This design was run with a modified .lib file in place of the original IHP SG13G2 PDK's. Gate delays, capacitances and power were changed (see the excerpt below), so these are not the results of the original IHP SG13G2. The PDK's .lef, .gds and wire RC files are unchanged.

==> config.mk <==
export PLATFORM = ihp-sg13g2
export DESIGN_NAME = instr_encoder_loader_flat
export DESIGN_NICKNAME = d
export VERILOG_FILES = /design/src/rtl/instr_encoder_loader_if.sv /design/src/rtl/instr_encoder_loader.sv /design/src/flat_wrapper.sv
export SDC_FILE = /design/constraint.sdc
export NUM_CORES = 1
export LEC_CHECK = 0
export BUFFER_PORTS_ARGS = -buffer_cell sg13g2_buf_4
export CORE_MARGIN = 24
export CORE_UTILIZATION = 51
export DETAILED_ROUTE_END_ITERATION = 12
export GPL_TIMING_DRIVEN = 1
export LIB_FILES = /design/modified/sg13g2_stdcell_typ_1p20V_25C.lib
export PLACE_DENSITY = 0.92
export REMOVE_ABC_BUFFERS = 1
export SLEW_MARGIN = 25
export SYNTH_ARGS = -nofsm -noshare
export SYNTH_HDL_FRONTEND = slang
export SYNTH_SLANG_ARGS = --single-unit
==> constraint.sdc <==
create_clock -name clk -period 1.6 [get_ports clk]
set_input_delay 0.24 -clock clk [delete_from_list [all_inputs] [get_ports clk]]
set_output_delay 0.24 -clock clk [all_outputs]
set_load 0.03 [all_outputs]
==> src/rtl/instr_encoder_loader_if.sv <==
// Instruction-stream and instruction-memory bus between the program source and the loader.
// The master drives the symbolic fields; the slave (the loader) returns ready and the memory writes.
interface instr_encoder_loader_if #(
  parameter int ADDR_W = 8
);
  logic              in_valid;
  logic              in_ready;
  logic              in_last;
  logic [3:0]        in_mnem;
  logic [4:0]        in_rs;
  logic [4:0]        in_rt;
  logic [4:0]        in_rd;
  logic [15:0]       in_imm;
  logic [25:0]       in_target;
  logic              imem_we;
  logic [ADDR_W-1:0] imem_addr;
  logic [31:0]       imem_wdata;

  modport master (
    output in_valid, in_last, in_mnem, in_rs, in_rt, in_rd, in_imm, in_target,
    input  in_ready, imem_we, imem_addr, imem_wdata
  );

  modport slave (
    input  in_valid, in_last, in_mnem, in_rs, in_rt, in_rd, in_imm, in_target,
    output in_ready, imem_we, imem_addr, imem_wdata
  );
endinterface

==> src/rtl/instr_encoder_loader.sv <==
// Boot loader: packs symbolic MIPS instructions into 32-bit words and writes them
// sequentially into instruction memory, one session per start pulse.
module instr_encoder_loader #(
  parameter int ADDR_W = 8,
  parameter int DEPTH  = 256
) (
  input  logic                       clk,
  input  logic                       reset_n,
  input  logic                       start,
  instr_encoder_loader_if.slave      bus,
  output logic [ADDR_W:0]            word_count,
  output logic                       err,
  output logic                       full,
  output logic                       done
);

  localparam logic [1:0] S_IDLE  = 2'd0;
  localparam logic [1:0] S_LOAD  = 2'd1;
  localparam logic [1:0] S_FLUSH = 2'd2;
  localparam logic [1:0] S_DONE  = 2'd3;

  localparam logic [ADDR_W:0] FULL_CNT = (ADDR_W+1)'(DEPTH);

  localparam logic [3:0] M_ADD  = 4'd0;
  localparam logic [3:0] M_SUB  = 4'd1;
  localparam logic [3:0] M_AND  = 4'd2;
  localparam logic [3:0] M_OR   = 4'd3;
  localparam logic [3:0] M_SLT  = 4'd4;
  localparam logic [3:0] M_LW   = 4'd5;
  localparam logic [3:0] M_SW   = 4'd6;
  localparam logic [3:0] M_BEQ  = 4'd7;
  localparam logic [3:0] M_BNE  = 4'd8;
  localparam logic [3:0] M_ADDI = 4'd9;
  localparam logic [3:0] M_ANDI = 4'd10;
  localparam logic [3:0] M_SLTI = 4'd11;
  localparam logic [3:0] M_ORI  = 4'd12;
  localparam logic [3:0] M_J    = 4'd13;

  logic [1:0]        state_q, state_d;
  logic              imem_we_q, imem_we_d;
  logic [ADDR_W-1:0] imem_addr_q, imem_addr_d;
  logic [31:0]       imem_wdata_q, imem_wdata_d;
  logic [ADDR_W:0]   word_count_q, word_count_d;
  logic              err_q, err_d;
  logic              full_q, full_d;

  logic        accept;
  logic        enc_legal;
  logic [31:0] enc_word;
  logic [5:0]  funct;
  logic [5:0]  opcode;

  // Encoder: R-type shares opcode 0 and differs only in funct; I-type differs in opcode.
  always_comb begin
    enc_legal = 1'b1;
    funct     = 6'h00;
    opcode    = 6'h00;
    enc_word  = 32'h0;
    case (bus.in_mnem)
      M_ADD:  funct  = 6'h20;
      M_SUB:  funct  = 6'h22;
      M_AND:  funct  = 6'h24;
      M_OR:   funct  = 6'h25;
      M_SLT:  funct  = 6'h2A;
      M_LW:   opcode = 6'h23;
      M_SW:   opcode = 6'h2B;
      M_BEQ:  opcode = 6'h04;
      M_BNE:  opcode = 6'h05;
      M_ADDI: opcode = 6'h08;
      M_ANDI: opcode = 6'h0C;
      M_SLTI: opcode = 6'h0A;
      M_ORI:  opcode = 6'h0D;
      M_J:    opcode = 6'h02;
      default: enc_legal = 1'b0;
    endcase
    if (bus.in_mnem <= M_SLT)
      enc_word = {6'h00, bus.in_rs, bus.in_rt, bus.in_rd, 5'd0, funct};
    else if (bus.in_mnem == M_J)
      enc_word = {opcode, bus.in_target};
    else
      enc_word = {opcode, bus.in_rs, bus.in_rt, bus.in_imm};
  end

  assign accept = bus.in_valid && (state_q == S_LOAD);

  always_comb begin
    state_d      = state_q;
    imem_we_d    = 1'b0;
    imem_addr_d  = imem_addr_q;
    imem_wdata_d = imem_wdata_q;
    word_count_d = word_count_q;
    err_d        = err_q;
    full_d       = full_q;
    case (state_q)
      S_IDLE: begin
        if (start) begin
          state_d      = S_LOAD;
          imem_addr_d  = '0;
          word_count_d = '0;
          err_d        = 1'b0;
          full_d       = 1'b0;
        end
      end
      S_LOAD: begin
        if (accept) begin
          // Illegal beats are consumed so the source never deadlocks, but write nothing.
          if (enc_legal) begin
            imem_we_d    = 1'b1;
            imem_wdata_d = enc_word;
            imem_addr_d  = word_count_q[ADDR_W-1:0];
            word_count_d = word_count_q + 1'b1;
            if (word_count_d == FULL_CNT) full_d = 1'b1;
          end else begin
            err_d = 1'b1;
          end
          if (bus.in_last || full_d) state_d = S_FLUSH;
        end
      end
      S_FLUSH: state_d = S_DONE;
      default: state_d = S_IDLE;
    endcase
  end

  always_ff @(posedge clk or negedge reset_n) begin
    if (!reset_n) begin
      state_q      <= S_IDLE;
      imem_we_q    <= 1'b0;
      imem_addr_q  <= '0;
      imem_wdata_q <= '0;
      word_count_q <= '0;
      err_q        <= 1'b0;
      full_q       <= 1'b0;
    end else begin
      state_q      <= state_d;
      imem_we_q    <= imem_we_d;
      imem_addr_q  <= imem_addr_d;
      imem_wdata_q <= imem_wdata_d;
      word_count_q <= word_count_d;
      err_q        <= err_d;
      full_q       <= full_d;
    end
  end

  assign bus.in_ready   = (state_q == S_LOAD);
  assign bus.imem_we    = imem_we_q;
  assign bus.imem_addr  = imem_addr_q;
  assign bus.imem_wdata = imem_wdata_q;
  assign word_count     = word_count_q;
  assign err            = err_q;
  assign full           = full_q;
  assign done           = (state_q == S_DONE);

endmodule

==> src/flat_wrapper.sv <==
// flat-port wrapper written by rule: the top's interface ports become plain ports
module instr_encoder_loader_flat 
#(
  parameter int ADDR_W = 8,
  parameter int DEPTH  = 256
)
  (clk, reset_n, start, word_count, err, full, done, bus_in_valid, bus_in_last, bus_in_mnem, bus_in_rs, bus_in_rt, bus_in_rd, bus_in_imm, bus_in_target, bus_in_ready, bus_imem_we, bus_imem_addr, bus_imem_wdata);
  instr_encoder_loader_if #(.ADDR_W(ADDR_W)) bus_i ();
  input  logic clk;
  input  logic reset_n;
  input  logic start;
  output logic [ADDR_W:0] word_count;
  output logic err;
  output logic full;
  output logic done;
  input wire logic [$bits(bus_i.in_valid)-1:0] bus_in_valid;
  input wire logic [$bits(bus_i.in_last)-1:0] bus_in_last;
  input wire logic [$bits(bus_i.in_mnem)-1:0] bus_in_mnem;
  input wire logic [$bits(bus_i.in_rs)-1:0] bus_in_rs;
  input wire logic [$bits(bus_i.in_rt)-1:0] bus_in_rt;
  input wire logic [$bits(bus_i.in_rd)-1:0] bus_in_rd;
  input wire logic [$bits(bus_i.in_imm)-1:0] bus_in_imm;
  input wire logic [$bits(bus_i.in_target)-1:0] bus_in_target;
  output wire logic [$bits(bus_i.in_ready)-1:0] bus_in_ready;
  output wire logic [$bits(bus_i.imem_we)-1:0] bus_imem_we;
  output wire logic [$bits(bus_i.imem_addr)-1:0] bus_imem_addr;
  output wire logic [$bits(bus_i.imem_wdata)-1:0] bus_imem_wdata;
  assign bus_i.in_valid = bus_in_valid;
  assign bus_i.in_last = bus_in_last;
  assign bus_i.in_mnem = bus_in_mnem;
  assign bus_i.in_rs = bus_in_rs;
  assign bus_i.in_rt = bus_in_rt;
  assign bus_i.in_rd = bus_in_rd;
  assign bus_i.in_imm = bus_in_imm;
  assign bus_i.in_target = bus_in_target;
  assign bus_in_ready = bus_i.in_ready;
  assign bus_imem_we = bus_i.imem_we;
  assign bus_imem_addr = bus_i.imem_addr;
  assign bus_imem_wdata = bus_i.imem_wdata;
  instr_encoder_loader #(.ADDR_W(ADDR_W), .DEPTH(DEPTH)) u_core (.clk(clk), .reset_n(reset_n), .start(start), .bus(bus_i), .word_count(word_count), .err(err), .full(full), .done(done));
endmodule
==> ihp-sg13g2_excerpts/config.mk <==
# Some lines of ihp-sg13g2/config.mk
# The design's config.mk overrides what is set with ?=.
export DONT_USE_CELLS += \
sg13g2_lgcp_1 \
sg13g2_sighold \
sg13g2_slgcp_1 \
sg13g2_dfrbp_2
export CORE_MARGIN ?= 17.5
export PLACE_DENSITY ?= 0.65
export MIN_ROUTING_LAYER    ?= Metal2
export MAX_ROUTING_LAYER    ?= Metal5
==> ihp-sg13g2_excerpts/tech.lef <==
# Some lines of ihp-sg13g2/lef/sg13g2_tech.lef
LAYER Metal1
  TYPE ROUTING ;
  DIRECTION HORIZONTAL ;
  PITCH 0.42 ;
  WIDTH 0.16 ;
END Metal1
LAYER Metal2
  TYPE ROUTING ;
  DIRECTION VERTICAL ;
  PITCH 0.48 ;
  WIDTH 0.20 ;
END Metal2
LAYER Metal3
  TYPE ROUTING ;
  DIRECTION HORIZONTAL ;
  PITCH 0.42 ;
  WIDTH 0.20 ;
END Metal3
LAYER Metal4
  TYPE ROUTING ;
  DIRECTION VERTICAL ;
  PITCH 0.48 ;
  WIDTH 0.20 ;
END Metal4
LAYER Metal5
  TYPE ROUTING ;
  DIRECTION HORIZONTAL ;
  PITCH 0.42 ;
  WIDTH 0.20 ;
END Metal5
# Some lines of ihp-sg13g2/lef/sg13g2_stdcell.lef
SITE CoreSite
  CLASS CORE ;
  SIZE 0.48 BY 3.78 ;
END CoreSite
==> ihp-sg13g2_excerpts/setRC.tcl <==
# Some lines of ihp-sg13g2/setRC.tcl
# kohm/um and pF/um, for estimates until the routed wires are extracted.
set_layer_rc -layer Metal2 -resistance 2.53519E-03 -capacitance 1.69121E-04
set_layer_rc -layer Metal3 -resistance 1.54329E-03 -capacitance 1.82832E-04
set_layer_rc -layer Metal4 -resistance 6.31424E-04 -capacitance 1.66454E-04
set_layer_rc -layer Metal5 -resistance 6.84051E-04 -capacitance 8.57431E-05
set_wire_rc -signal -resistance 2.07259E-03 -capacitance 1.73072E-04
set_wire_rc -clock -resistance 2.48603E-03 -capacitance 1.44812E-04
==> ihp-sg13g2_excerpts/modified/cells.lib <==
/* Modified .lib (not the original IHP SG13G2 values) */
/* An excerpt, not the whole library; the values are the modified ones that the flow read. It holds,
   for a selection of cell families, the type with the most instances after synthesis (run 1). It
   also covers part of the worst setup path after synthesis (run 1). Delay tables are given for some
   arcs of that path, cut to the rows and columns near its slews and loads. Of an arc's conditions,
   only those that set its delay on the path are kept. The other tables are samples, cut to their
   first index points. Everything else is left out. */
/* /design/modified/sg13g2_stdcell_typ_1p20V_25C.lib (modified) */
library (sg13g2_stdcell_typ_1p20V_25C) {
  delay_model : table_lookup;
  capacitive_load_unit (1,pf);
  leakage_power_unit : "1pW";
  time_unit : "1ns";
  voltage_unit : "1V";
  nom_voltage : 1.2;
  power_lut_template (POWER_7x7ds1) {
    variable_1 : input_transition_time;
    variable_2 : total_output_net_capacitance;
  }
  lu_table_template (TIMING_DELAY_7x7ds1) {
    variable_1 : input_net_transition;
    variable_2 : total_output_net_capacitance;
  }
  power_lut_template (passive_POWER_7x1ds1) {
    variable_1 : input_transition_time;
  }
  cell (sg13g2_a22oi_1) {
    area : 10.8486;
    cell_leakage_power : 94.4282;
    pin (Y) {
      direction : "output";
      function : "!((A1*A2)+(B1*B2))";
      timing () {
        related_pin : "A1";
        timing_sense : negative_unate;
        timing_type : combinational;
        cell_rise (TIMING_DELAY_7x7ds1) {
          index_1 ("0.0186, 0.0966");
          index_2 ("0.001, 0.0234, 0.039");
          values ( \
            "0.0643496, 0.220804, 0.328132", \
            "0.0976133, 0.260439, 0.36821" \
          );
        }
      }
    }
    pin (A1) {
      direction : "input";
      capacitance : 0.00456231;
    }
    pin (A2) {
      direction : "input";
      capacitance : 0.00455066;
    }
    pin (B1) {
      direction : "input";
      capacitance : 0.00446567;
    }
    pin (B2) {
      direction : "input";
      capacitance : 0.00443262;
    }
  }
  cell (sg13g2_and2_1) {
    area : 9.072;
    cell_leakage_power : 68.805;
    pin (X) {
      direction : "output";
      function : "(A*B)";
    }
    pin (A) {
      direction : "input";
      capacitance : 0.00322905;
    }
    pin (B) {
      direction : "input";
      capacitance : 0.00322087;
    }
  }
  cell (sg13g2_and4_1) {
    area : 14.5152;
    pin (X) {
      direction : "output";
      function : "(A*B*C*D)";
      timing () {
        related_pin : "C";
        timing_sense : positive_unate;
        timing_type : combinational;
        cell_rise (TIMING_DELAY_7x7ds1) {
          index_1 ("0.3294, 0.6408");
          index_2 ("0.001, 0.0234");
          values ( \
            "0.300757, 0.421057", \
            "0.37017, 0.498007" \
          );
        }
      }
      timing () {
        related_pin : "D";
        timing_sense : positive_unate;
        timing_type : combinational;
        cell_rise (TIMING_DELAY_7x7ds1) {
          index_1 ("0.0966, 0.174");
          index_2 ("0.001, 0.0234, 0.039");
          values ( \
            "0.229638, 0.343662, 0.40586", \
            "0.257761, 0.373218, 0.435401" \
          );
        }
      }
    }
    pin (A) {
      direction : "input";
      capacitance : 0.00300961;
    }
    pin (B) {
      direction : "input";
      capacitance : 0.00316965;
    }
    pin (C) {
      direction : "input";
      capacitance : 0.00316381;
    }
    pin (D) {
      direction : "input";
      capacitance : 0.00317392;
    }
  }
  cell (sg13g2_buf_1) {
    area : 7.2576;
    cell_leakage_power : 49.6426;
    pin (X) {
      direction : "output";
      function : "A";
      timing () {
        related_pin : "A";
        timing_sense : positive_unate;
        timing_type : combinational;
        cell_rise (TIMING_DELAY_7x7ds1) {
          index_1 ("0.0186, 0.0966, 0.174");
          index_2 ("0.001, 0.0234");
          values ( \
            "0.0457248, 0.10609", \
            "0.0763364, 0.13729", \
            "0.095485, 0.157117" \
          );
        }
      }
    }
    pin (A) {
      direction : "input";
      capacitance : 0.00269343;
    }
  }
  cell (sg13g2_dfrbpq_1) {
    area : 48.9888;
    cell_leakage_power : 204.206;
    pin (Q) {
      direction : "output";
      function : "IQ";
      timing () {
        related_pin : "CLK";
        timing_sense : non_unate;
        timing_type : rising_edge;
        cell_rise (TIMING_DELAY_7x7ds1) {
          index_1 ("0.0186, 0.0966");
          index_2 ("0.0234, 0.039, 0.0648");
          values ( \
            "0.319041, 0.381416, 0.484908", \
            "0.373971, 0.436513, 0.53949" \
          );
        }
      }
    }
    pin (CLK) {
      direction : "input";
      capacitance : 0.00274198;
      internal_power () {
        rise_power (passive_POWER_7x1ds1) {
          index_1 ("0.0186, 0.0966");
          values ( \
            "0.0082851, 0.00799537" \
          );
        }
      }
    }
    pin (D) {
      direction : "input";
      capacitance : 0.00140542;
    }
    pin (RESET_B) {
      direction : "input";
      capacitance : 0.00503579;
    }
    ff (IQ,IQN) {
      clear : "RESET_B'";
      clocked_on : "CLK";
      next_state : "D";
    }
  }
  cell (sg13g2_inv_1) {
    area : 5.4432;
    cell_leakage_power : 45.9923;
    pin (Y) {
      direction : "output";
      function : "!(A)";
      timing () {
        related_pin : "A";
        timing_sense : negative_unate;
        timing_type : combinational;
        cell_rise (TIMING_DELAY_7x7ds1) {
          index_1 ("0.0186, 0.0966, 0.174");
          index_2 ("0.001, 0.0234, 0.039");
          values ( \
            "0.0240607, 0.0993294, 0.14992", \
            "0.0466051, 0.149033, 0.20164", \
            "0.0578674, 0.188405, 0.247147" \
          );
        }
      }
    }
    pin (A) {
      direction : "input";
      capacitance : 0.00349829;
    }
  }
  cell (sg13g2_mux2_1) {
    area : 18.144;
    cell_leakage_power : 165.047;
    pin (X) {
      direction : "output";
      function : "(!S*A0)+(S*A1)";
      timing () {
        related_pin : "A0";
        timing_sense : positive_unate;
        timing_type : combinational;
        cell_rise (TIMING_DELAY_7x7ds1) {
          index_1 ("0.0186, 0.0966, 0.174");
          index_2 ("0.001, 0.0234, 0.039");
          values ( \
            "0.0839835, 0.159055, 0.206242", \
            "0.121735, 0.19716, 0.24445", \
            "0.147425, 0.2238, 0.271242" \
          );
        }
      }
      internal_power () {
        related_pin : "S";
        rise_power (POWER_7x7ds1) {
          index_1 ("0.0186, 0.0966");
          index_2 ("0.001, 0.0234");
          values ( \
            "0.00499222, 0.00520155", \
            "0.00494199, 0.0051407" \
          );
        }
      }
    }
    pin (A0) {
      direction : "input";
      capacitance : 0.00297519;
    }
    pin (A1) {
      direction : "input";
      capacitance : 0.00308653;
    }
    pin (S) {
      direction : "input";
      capacitance : 0.00540383;
    }
  }
  cell (sg13g2_nand2_1) {
    area : 7.2576;
    cell_leakage_power : 47.9349;
    pin (Y) {
      direction : "output";
      function : "!(A*B)";
      timing () {
        related_pin : "A";
        timing_sense : negative_unate;
        timing_type : combinational;
        cell_rise (TIMING_DELAY_7x7ds1) {
          index_1 ("0.0186, 0.0966, 0.174");
          index_2 ("0.001, 0.0234, 0.039");
          values ( \
            "0.0213549, 0.0816487, 0.12229", \
            "0.0410833, 0.121742, 0.163834", \
            "0.0509285, 0.15351, 0.200628" \
          );
        }
      }
    }
    pin (A) {
      direction : "input";
      capacitance : 0.00392486;
    }
    pin (B) {
      direction : "input";
      capacitance : 0.00405024;
    }
  }
  cell (sg13g2_nor2_1) {
    area : 7.2576;
    cell_leakage_power : 61.3634;
    pin (Y) {
      direction : "output";
      function : "!(A+B)";
      timing () {
        related_pin : "A";
        timing_sense : negative_unate;
        timing_type : combinational;
        cell_rise (TIMING_DELAY_7x7ds1) {
          index_1 ("0.0186, 0.0966, 0.174");
          index_2 ("0.001, 0.0234, 0.039");
          values ( \
            "0.0377531, 0.155625, 0.236426", \
            "0.0590495, 0.183636, 0.264709", \
            "0.0706212, 0.208076, 0.290183" \
          );
        }
      }
    }
    pin (A) {
      direction : "input";
      capacitance : 0.00294946;
    }
    pin (B) {
      direction : "input";
      capacitance : 0.00283149;
    }
  }
  cell (sg13g2_o21ai_1) {
    area : 9.072;
    cell_leakage_power : 70.9184;
    pin (Y) {
      direction : "output";
      function : "!((A1+A2)*B1)";
      timing () {
        related_pin : "B1";
        timing_sense : negative_unate;
        timing_type : combinational;
        when : "(!A1 * A2)";
        cell_rise (TIMING_DELAY_7x7ds1) {
          index_1 ("0.0186, 0.0966");
          index_2 ("0.001, 0.0234");
          values ( \
            "0.0317157, 0.125674", \
            "0.0604903, 0.17818" \
          );
        }
        cell_fall (TIMING_DELAY_7x7ds1) {
          index_1 ("0.0186, 0.0966");
          index_2 ("0.001, 0.0234");
          values ( \
            "0.0369443, 0.151759", \
            "0.0620956, 0.199535" \
          );
        }
      }
      internal_power () {
        related_pin : "B1";
        rise_power (POWER_7x7ds1) {
          index_1 ("0.0186, 0.0966, 0.174");
          index_2 ("0.001, 0.0234");
          values ( \
            "0.00139817, 0.00182217", \
            "0.00127155, 0.00162731", \
            "0.00139397, 0.00150788" \
          );
        }
      }
    }
    pin (A1) {
      direction : "input";
      capacitance : 0.00377614;
    }
    pin (A2) {
      direction : "input";
      capacitance : 0.00374147;
    }
    pin (B1) {
      direction : "input";
      capacitance : 0.00359479;
    }
  }
  cell (sg13g2_or2_1) {
    area : 9.072;
    cell_leakage_power : 54.0006;
    pin (X) {
      direction : "output";
      function : "(A+B)";
      timing () {
        related_pin : "A";
        timing_sense : positive_unate;
        timing_type : combinational;
        cell_rise (TIMING_DELAY_7x7ds1) {
          index_1 ("0.0186, 0.0966, 0.174");
          index_2 ("0.001, 0.0234, 0.039");
          values ( \
            "0.0580577, 0.126011, 0.170747", \
            "0.0963363, 0.164829, 0.209619", \
            "0.121022, 0.19041, 0.235158" \
          );
        }
      }
    }
    pin (A) {
      direction : "input";
      capacitance : 0.00293781;
    }
    pin (B) {
      direction : "input";
      capacitance : 0.00273357;
    }
  }
  cell (sg13g2_tielo) {
    area : 7.2576;
    cell_leakage_power : 46.8569;
    pin (L_LO) {
      direction : "output";
      function : "0";
    }
  }
}
# results with the modified .lib
# The excerpt's cells in the synthesized netlist (run 1)
# synth_cell_usage
cell	count	total_area_um2
dfrbpq_1	53	2596.4
o21ai_1	42	381.0
inv_1	29	157.9
mux2_1	28	508.0
a22oi_1	15	162.7
nand2_1	14	101.6
buf_1	13	94.3
nor2_1	12	87.1
and2_1	9	81.6
or2_1	4	36.3
and4_1	2	29.0
tielo	1	7.3
types not in the excerpt (16)	89	918.1
all cells	311	5161.4

# Cell delays on the worst setup path before layout (run 1)
# Ideal clock, no wire load.
# synth_launch
kind	register to register
launch_clock_arrival_ns	0.0000
# synth_arcs
cell	arc	edge_in_out	input_transition_ns	load_pF	arc_delay_ns
dfrbpq_1	CLK to Q	rise to rise	0.0000	0.0551	0.4331
and4_1	C to X	rise to rise	0.3316	0.0201	0.4040
and4_1	D to X	rise to rise	0.1476	0.0037	0.2620
o21ai_1	B1 to Y	rise to fall	0.0644	0.0035	0.0660
o21ai_1	B1 to Y	fall to rise	0.0581	0.0014	0.0482
# synth_path_end
arrival_ns	1.2132
required_ns	1.4055
path_slack_ns	0.1923

# results with the modified .lib
==> out/qor.yml, run 1 <==
sta:
  period_needed_ps: 1440
  fin_skew_ps: 5.77
  worst_pin_slew_ps: 341
  fmax_mhz: 695
  drv_slew: 0
  drv_fanout: 0
  max_slew_margin_pct: 86.4
  timing.final.crit_share_pct: 89.9
  setup_viol: 0
  rsz0062_at_grt: "no"
  hold_violations: 0
  setup-tns-final_ps: 0
  holdWs_ps: 269
detailed_routing:
  drt-pass1-iter-count: 4
  ant_nets: 0
  wire_per_inst_um: 28.6
  routed_wl_mm: 13.4
  first_iter_violations: 226
  drt-vias-per-instance: 6.07
  drc: 0
  vias: 2843
logic_synthesis:
  ys.flop_type: "dfrbpq_1"
  synth_comb_area_leader: "compound AO/OA/AOI/OAI gates"
  syn-mean-instance-area_um2: 16.6
  synth-xor-area-share_pct: 0
  synth-simple-area-share_pct: 16.1
  synth-seq-area-share_pct: 50.3
  synth.top_cell.area_share_pct: 50.3
  synthTopCellsByArea: "dfrbpq_1, mux2_1, o21ai_1, a22oi_1, inv_1"
  netlist_instances: 311
  synth.distinct_cells: 28
  yosys_warnings: 1
  synth-seq-cells: 53
  syn-cell-area_um2: 5160
  muxShareOfSynthArea_pct: 9.84
  synth_compound_area_share_pct: 16.9
  synth_area_leader_cell: "dfrbpq_1"
power_and_ir_drop:
  powerDensity_nw_per_um2: 628
  power_leakage_uw: 0.129
  finalPower_uw: 4530
  ir_drop_mv: 6.97
worst_setup_path:
  path_max_fanout: 5
  cp.arrival_ps: 1460
  critPathSlowestCell: "dfrbpq_1"
  cp.required_ps: 1620
  rrSetupSlack_ps: 160
  r2r_end: "u_core.state_q[1]$_DFFE_PN0P_"
  cp-end-kind: "register"
  reg2reg_depth: 4
  criticalPathCategory: "reg2reg"
  cp-start-kind: "register"
  path_common_cell: "nand4_1"
  max_stage_delay_ps: 360
  critical-path-top-delay-family: "simple AND/OR/NAND/NOR gates"
  reg2reg_from: "u_core.word_count[2]$_DFFE_PN0P_"
  critPathBufInv: 0
  worstPathCellList: "nand4_1 -> nor4_1 -> nand4_1 -> o21ai_1"
global_route:
  grt_max_degree: 9
  track_usage_pct: 8.35
  grt_pass1_vias: 2869
  grt_pass1_wl_mm: 20.3
  antenna_found_initial: 0
  overflow: 0
layout:
  synthToLayoutAreaGrowth_pct: 39.7
  design_area_um2: 7210
  diodes: 0
  nets: 533
  drive_above_1_share_pct: 28.0
floorplanning:
  core_um2: 9480
  dieArea_um2: 22100
  initial_core_util_pct: 54.4
  num_rows: 25
  die_y_um: 149
  ios: 120
  taps: 0
  dieWidth_um: 149
clocking:
  clkSinkCount: 53
  cts_tree: "done"
  root_buffer: "buf_4"
  clock_latency_ps: 220
  numCtsBuffers: 9
  path_clk_slew_ps: 50
  hold_buffers: 0
  cts.htree.levels: 3
  cts_setup_buffers: 0
  cts_buffer_depth: 2
outcome:
  outcome: "complete, no violations"
place:
  gp_congestion: 0.587
  place_area_um2: 7060
  portBuffers: 118
  hpwl_mm: 11.3
worst_hold_path:
  min_path_type: "in2async"
run:
  cap_violations: 0
[cell type report]
| class | count | area (um^2) |
|---|---|---|
| timing repair buffer | 167 | 2080 |
| inverter | 30 | 165 |
| clock buffer | 12 | 152 |
| multi-input combinational | 205 | 2220 |
| sequential | 53 | 2600 |
| fill | 409 | 2270 |
| tie | 1 | 7.26 |
[logic make-up (layout without fill, tap and decap cells)]
group / after synthesis / in the layout
and+or+nand+nor: 91 / 91
AOI/OAI and AO/OA: 86 / 86
DFF: 53 / 53
buffers and inverters: 52 / 209
muxes: 28 / 28
other: 1 / 1
[layout by cell type (no fill, tap or decap), drive strengths merged, types with 7 or more instances in the layout]
| cell | n |
|---|---|
| nand4 | 7 |
| a22oi | 15 |
| nor3 | 9 |
| a221oi | 7 |
| o21ai | 42 |
| a21o | 7 |
| and2 | 9 |
| nand2 | 14 |
| nand2b | 9 |
| nor2 | 12 |
| buf | 179 |
| dfrbpq | 53 |
| a21oi | 15 |
| mux2 | 28 |
| inv | 30 |
| nand3 | 12 |
[flip-flops by register name, summed over array words and instances (netlist names)]
signal / cells
u_core.full: 1
u_core.bus.imem_addr: 8
u_core.state_q: 2
u_core.bus.imem_we: 1
u_core.err: 1
u_core.word_count: 9
u_core.bus.imem_wdata: 31
[synth_stat cells (9+ instances only)]
master    count
nor3_1        9
nor2_1       12
nand3_1      12
a21oi_1      15
and2_1        9
buf_1        13
mux2_1       28
o21ai_1      42
dfrbpq_1     53
nand2_1      14
a22oi_1      15
inv_1        29
[report_power, final]
| part | internal (uW) | switching, uW |
|---|---|---|
| Sequential | 1840 | 230 |
| Clock | 222 | 279 |
| Combinational | 782 | 1170 |
[routing by layer]
metal / vias to the layer above / wire, um / GRT usage (%)
Metal1: 1454 / - / -
Metal3: 74 / 6340 / 13.4
Metal5: - / 0 / 0
Metal2: 1315 / 6530 / 20.4
Metal4: 0 / 497 / 0.376
[worst max-delay path by stage]
stage | from | endpoint | depth (start not counted)
3_5_place_dp | bus_in_mnem[2] | u_core.bus.imem_wdata[18]$_DFFE_PN0P_ | 8
4_1_cts | u_core.state_q[0]$_DFFE_PN0P_ | bus_in_ready | 4
5_1_grt | u_core.word_count[2]$_DFFE_PN0P_ | u_core.state_q[1]$_DFFE_PN0P_ | 4
6_report | u_core.word_count[2]$_DFFE_PN0P_ | u_core.state_q[1]$_DFFE_PN0P_ | 4
3_3_place_gp | bus_in_mnem[2] | u_core.bus.imem_wdata[18]$_DFFE_PN0P_ | 8
2_1_floorplan | u_core.state_q[0]$_DFFE_PN0P_ | u_core.bus.imem_wdata[1]$_DFFE_PN0P_ | 5
[per-stage QoR]
stage / util [%] / setup slack, ps / std cells
6_report: 76.1 / 161 / 468
4_1_cts: 76.0 / 100 / 468
3_5_place_dp: 74.4 / 42.1 / 456
3_3_place_gp: 74.4 / 153 / 456
5_1_grt: 76.1 / 16.0 / 468
2_1_floorplan: - / -847 / 289
[repair_timing]
item | in CTS | in global routing
setup endpoints to repair | 0 | 1
resized for setup | 0 | 1
endpoints found under the hold margin | 0 | 0
(Power assumes the default switching activity.)
==> run 2, diff against run 1 <==
--- a/config.mk
+++ b/config.mk
@@ -5,13 +5,15 @@
 export SDC_FILE = /design/constraint.sdc
 export NUM_CORES = 1
 export LEC_CHECK = 0
+export ABC_AREA = 1
 export BUFFER_PORTS_ARGS = -buffer_cell sg13g2_buf_4
-export CORE_MARGIN = 24
+export CORE_MARGIN = 25
 export CORE_UTILIZATION = 51
+export CTS_BUF_LIST = sg13g2_buf_4 sg13g2_buf_8
 export DETAILED_ROUTE_END_ITERATION = 12
 export GPL_TIMING_DRIVEN = 1
 export LIB_FILES = /design/modified/sg13g2_stdcell_typ_1p20V_25C.lib
-export PLACE_DENSITY = 0.92
+export PLACE_DENSITY = 0.93
 export REMOVE_ABC_BUFFERS = 1
 export SLEW_MARGIN = 25
 export SYNTH_ARGS = -nofsm -noshare
# results with the modified .lib
==> run 2 against run 1 <==
Net effect:
- maximum frequency fell by 4.0%
- sequential share of layout area grew 1.2 points
- wire length decreased by 3.8%
- die area shrank 0.85%
- hold slack got worse by 69 ps
- via count is 3.8% lower
- critical path depth increased by 5
- combinational power fell by 8%
- clock skew fell by 1.1 ps
- final cell count is 2.4% higher
- global-route usage fell by 0.36 points
- critical endpoint is now u_core.word_count[8]$_DFFE_PN0P_
- largest power group unchanged
- highest routed layer unchanged
==> out/qor.yml, run 2 <==
layout:
  largest_reg_flops: 31
  synthToLayoutAreaGrowth_pct: 42.7
  drive_above_1_share_pct: 32.4
  final_common_cell: "buf_4"
  diodes: 0
  final_cell_mix: "buf_4, dfrbpq_1, nand2_1, o21ai_1, inv_1"
  nets: 544
power_and_ir_drop:
  finalPower_uw: 4270
  ir_drop_mv: 4.63
  power_leakage_uw: 0.129
  powerDensity_nw_per_um2: 611
worst_setup_path:
  r2r_end: "u_core.word_count[8]$_DFFE_PN0P_"
  cp-start-kind: "register"
  reg2reg_from: "u_core.word_count[1]$_DFFE_PN0P_"
  reg2reg_depth: 9
  cp-end-kind: "register"
  worstSetupEndpoint: "u_core.word_count[8]$_DFFE_PN0P_"
  path_max_fanout: 4
  startpoint: "u_core.word_count[1]$_DFFE_PN0P_"
  cp.required_ps: 1620
  criticalPathCategory: "reg2reg"
  cp.arrival_ps: 1520
  rrSetupSlack_ps: 100
logic_synthesis:
  syn-mean-instance-area_um2: 15.2
  netlist_instances: 323
  synth_area_leader_cell: "dfrbpq_1"
  synth_common_cells: "dfrbpq_1, nand2_1, o21ai_1"
  synth.top_cell.area_share_pct: 53.0
  yosys_warnings: 1
  syn-cell-area_um2: 4900
  synth_most_common_cell: "dfrbpq_1"
  ys.flop_type: "dfrbpq_1"
  synth.distinct_cells: 26
  synth-seq-cells: 53
  synth-seq-area-share_pct: 53.0
  synthTopCellsByArea: "dfrbpq_1, o21ai_1, nand2_1, a21oi_1, nand2b_1"
sta:
  holdWs_ps: 199
  setup_viol: 0
  max_slew_margin_pct: 91.1
  hold_violations: 0
  drv_fanout: 0
  fin_skew_ps: 4.64
  timing.final.crit_share_pct: 93.7
  drv_slew: 0
  fmax_mhz: 667
  worst_pin_slew_ps: 223
  rsz0062_at_grt: "no"
  period_needed_ps: 1500
clocking:
  hold_buffers: 0
  cts.htree.levels: 3
  numCtsBuffers: 9
  clkSinkCount: 53
  cts_buffer_depth: 2
  cts_tree: "done"
  clock_latency_ps: 220
  root_buffer: "buf_4"
  path_clk_slew_ps: 50
floorplanning:
  dieWidth_um: 148
  initial_core_util_pct: 53.2
  core_um2: 9210
  ios: 120
  num_rows: 25
  taps: 0
  die_y_um: 148
  dieArea_um2: 21900
global_route:
  grt_pass1_vias: 2815
  track_usage_pct: 7.99
  grt_pass1_wl_mm: 19.4
  antenna_found_initial: 0
  overflow: 0
  grt_max_degree: 9
detailed_routing:
  wire_per_inst_um: 26.8
  drc: 0
  first_iter_violations: 187
  ant_nets: 0
  drt-vias-per-instance: 5.71
  vias: 2735
  drt-pass1-iter-count: 4
  routed_wl_mm: 12.9
run:
  cap_violations: 0
place:
  hpwl_mm: 10.9
  portBuffers: 118
  gp_congestion: 0.564
outcome:
  outcome: "complete, no violations"
worst_hold_path:
  min_path_type: "in2reg"
[run 2: cell count changes after synthesis, moves of 5 or more]
cell and change:
nand4_1 -7, nand2_1 +27, a221oi_1 -6, mux2_1 -26
a22oi_1 -7, nor2_1 +19, nand2b_1 +17, a21oi_1 +13
nand3_1 +5, and2_1 -9
[run 2: repair_timing]
action / CTS / global route
setup buffers: 0 / 2
endpoints found under the setup margin: 0 / 31
gates resized for setup: 0 / 12
[run 2: where the power goes]
part           internal [uW]  switching, uW
clock                    205            283
combinational            692           1110
sequential              1790            191
[run 2: logic make-up after synthesis]
group | share of synthesized area, %
and+or+nand+nor | 22.1
AOI/OAI and AO/OA | 16.6
buffers and inverters | 7.30
other | 0.148
muxes | 0.741
DFF | 53.0
[run 2: worst min path at each step]
stage / from / endpoint / slack [ps] / cells past startpoint
5_1_grt: start / u_core.err$_DFFE_PN0P_ / 190 / 2
4_1_cts: start / u_core.err$_DFFE_PN0P_ / 190 / 2
2_1_floorplan: start / u_core.err$_DFFE_PN0P_ / 350 / 1
6_report: start / u_core.err$_DFFE_PN0P_ / 200 / 2
3_5_place_dp: u_core.bus.imem_addr[4]$_DFFE_PN0P_ / u_core.bus.imem_addr[4]$_DFFE_PN0P_ / 400 / 2
3_3_place_gp: u_core.bus.imem_addr[2]$_DFFE_PN0P_ / u_core.bus.imem_addr[2]$_DFFE_PN0P_ / 390 / 2
[run 2: routing by layer]
metal   vias up  track usage (%)  wire length [um]
Metal5        -                0                 0
Metal4        0                0               289
Metal3       68             12.5              5720
Metal2     1249             20.4              6840
Metal1     1418                -                 -
[run 2: final cells by class]
type / count / area [um^2]
Timing Repair Buffer: 159 / 2070
Clock buffer: 9 / 131
Inverter: 36 / 214
Sequential cell: 53 / 2600
Fill cell: 388 / 2220
Clock inverter: 3 / 16.3
Multi-Input combinational cell: 218 / 1950
Tie cell: 1 / 7.26
[run 2: worst max-delay path, cell delays in order (launching register included)]
cell and delay (ps):
dfrbpq_1 370, nand2_2 120, nor3_2 130, nand3_1 110, buf_1 110, nor2_1 120, nand2_1 110, nor2_1 70
o21ai_1 100, o21ai_1 60
[run 2: per-stage QoR]
step                TNS [ps]  setup WS (ps)  cells  cell area [um^2]  utilization, %
floorplan             -20320           -878    308              4750               -
global placement           0           99.1    464              6780            73.7
detailed placement      -355           -115    465              6790            73.8
CTS                        0           15.5    477              6940            75.3
global route               0           3.94    479              6990            75.9
finish                     0            100    479              6990            75.9
==> run 3, diff against run 2 <==
--- a/config.mk
+++ b/config.mk
@@ -7,13 +7,14 @@
 export LEC_CHECK = 0
 export ABC_AREA = 1
 export BUFFER_PORTS_ARGS = -buffer_cell sg13g2_buf_4
+export CAP_MARGIN = 10
 export CORE_MARGIN = 25
-export CORE_UTILIZATION = 51
-export CTS_BUF_LIST = sg13g2_buf_4 sg13g2_buf_8
+export CORE_UTILIZATION = 50
+export CTS_BUF_LIST = sg13g2_buf_8 sg13g2_buf_16
 export DETAILED_ROUTE_END_ITERATION = 12
 export GPL_TIMING_DRIVEN = 1
 export LIB_FILES = /design/modified/sg13g2_stdcell_typ_1p20V_25C.lib
-export PLACE_DENSITY = 0.93
+export PLACE_DENSITY = 0.91
 export REMOVE_ABC_BUFFERS = 1
 export SLEW_MARGIN = 25
 export SYNTH_ARGS = -nofsm -noshare
# results with the modified .lib
==> run 3 against run 2 <==
Net effect:
- die area rose by 1.3%
- sequential share of layout area fell by 0.28 points
- clock skew decreased by 2.8 ps
- critical path depth is the same
- global-route usage hardly changed
- hold slack better by 60 ps
- count of clock-buffer cells in the layout is the same
- sequential cell count unchanged
- first-iteration DRC count rose by 26%
- wire length decreased by 1.1%
- total power grew 5.8%
==> out/qor.yml, run 3 (synthesis results as in run 2) <==
power_and_ir_drop:
  clock_power_share_pct: 16.0
  finalPower_uw: 4520
  p_sw_uw: 1610
  p_sw_share_pct: 35.6
  seqPwrFrac_pct: 43.9
  internal-power_uw: 2910
  combPwrFrac_pct: 40.2
  ir_drop_mv: 6.10
  powerDensity_nw_per_um2: 643
  power_leakage_uw: 0.130
floorplanning:
  die_y_um: 149
  dieWidth_um: 149
  core_um2: 9300
  taps: 0
  dieArea_um2: 22200
  initial_core_util_pct: 52.6
  ios: 120
  num_rows: 25
sta:
  fmax_mhz: 691
  fin_skew_ps: 1.85
  period_needed_ps: 1450
  drv_fanout: 0
  rsz0062_at_grt: "no"
  timing.final.crit_share_pct: 90.5
  hold_violations: 0
  setup_viol: 0
  drv_slew: 0
  max_slew_margin_pct: 91.0
  holdWs_ps: 259
  worst_pin_slew_ps: 226
worst_hold_path:
  min_path_type: "in2reg"
detailed_routing:
  vias: 2717
  drc: 0
  routed_wl_mm: 12.7
  first_iter_violations: 236
  wire_per_inst_um: 26.7
  drt-pass1-iter-count: 4
  ant_nets: 0
  drt-vias-per-instance: 5.71
clocking:
  hold_buffers: 0
  cts.htree.levels: 3
  root_buffer: "buf_8"
  cts_buffer_depth: 2
  clkSinkCount: 53
  path_clk_slew_ps: 30
  cts_tree: "done"
  cts_setup_buffers: 0
  clock_latency_ps: 160
  numCtsBuffers: 9
layout:
  diodes: 0
  drive_above_1_share_pct: 31.9
  final_common_cell: "buf_4"
  nets: 541
  largest_reg_flops: 31
  fillCellCount: 412
  design_area_um2: 7030
  final_cell_mix: "buf_4, dfrbpq_1, nand2_1, o21ai_1, inv_1"
  synthToLayoutAreaGrowth_pct: 43.7
place:
  gp_congestion: 0.598
  portBuffers: 118
  place_area_um2: 6780
  hpwl_mm: 10.8
global_route:
  track_usage_pct: 7.98
  antenna_found_initial: 0
  grt_max_degree: 9
  grt_pass1_wl_mm: 19.5
  top_usage_layer: "Metal2"
  grt_pass1_vias: 2863
  overflow: 0
  metal4_usage_pct: 0
  gr-usage-metal2_pct: 18.6
  metal3_usage_pct: 13.8
worst_setup_path:
  path_max_fanout: 4
  cp.arrival_ps: 1420
  cp.required_ps: 1570
  criticalPathCategory: "reg2reg"
  cp-end-kind: "register"
  cp-start-kind: "register"
outcome:
  outcome: "complete, no violations"
run:
  cap_violations: 0
-- run 3: changes by cell type in the layout (fill, tap and decap cells not counted), sizes merged --
cell	change
buf	-3
-- run 3: final timing paths --
kind	startpoint	endpoint	slack, ps	depth (start not counted)
max	u_core.word_count[0]$_DFFE_PN0P_	u_core.word_count[8]$_DFFE_PN0P_	150	9
min	start	u_core.err$_DFFE_PN0P_	260	2
max reg2reg	u_core.word_count[0]$_DFFE_PN0P_	u_core.word_count[8]$_DFFE_PN0P_	150	9
min reg2reg	u_core.bus.imem_wdata[15]$_DFFE_PN0P_	u_core.bus.imem_wdata[15]$_DFFE_PN0P_	420	2
max in group asynchronous	reset_n	u_core.word_count[5]$_DFFE_PN0P_	810	3
min in group asynchronous	reset_n	u_core.bus.imem_wdata[8]$_DFFE_PN0P_	310	1
-- run 3: layer usage --
metal | wire length, um | up-vias
Metal1 | - | 1407
Metal2 | 6160 | 1260
Metal3 | 6370 | 50
Metal4 | 183 | 0
Metal5 | 0 | -
-- run 3: layout make-up --
type | count | area [um^2] | share of cell area [%]
inverter | 36 | 212 | 3.02
tie | 1 | 7.26 | 0.103
timing repair buffer | 156 | 2040 | 29.0
multi-input combinational | 218 | 1950 | 27.7
clock buffer | 9 | 212 | 3.02
sequential | 53 | 2600 | 36.9
clock inverter | 3 | 16.3 | 0.232
-- run 3: metrics by stage --
stage | setup TNS (ps) | instances | setup slack (ps) | util, %
after floorplan | -20320 | 308 | -878 | -
after global placement | 0 | 464 | 176 | 72.9
after detailed placement | 0 | 464 | 113 | 72.9
after CTS | 0 | 476 | 89.1 | 75.3
after global routing | 0 | 476 | 11.6 | 75.6
final | 0 | 476 | 153 | 75.6
-- run 3: power groups by stage --
| stage | clock (uW) | sequential [uW] | combinational (uW) |
|---|---|---|---|
| 5_1_grt | 785 | 2020 | 1960 |
| 4_1_cts | 737 | 1990 | 1820 |
| 3_3_place_gp | 0 | 1980 | 1770 |
| 2_1_floorplan | 0 | 2320 | 547 |
| 3_5_place_dp | 0 | 1990 | 1820 |
| 6_report | 721 | 1980 | 1820 |
-- run 3: worst max-delay path: stages (launching register included) --
cell and delay [ps]:
dfrbpq_1 330, nand2_1 130, nor3_2 130, nand3_1 120
buf_1 120, nor2_1 110, nand2_1 90, nor2_1 70
o21ai_1 90, o21ai_1 60
-- run 3: repair_timing --
action / 4_1_cts / 5_1_grt
hold endpoints to repair: 0 / 0
resized for setup: 0 / 10
setup endpoints to repair: 0 / 24
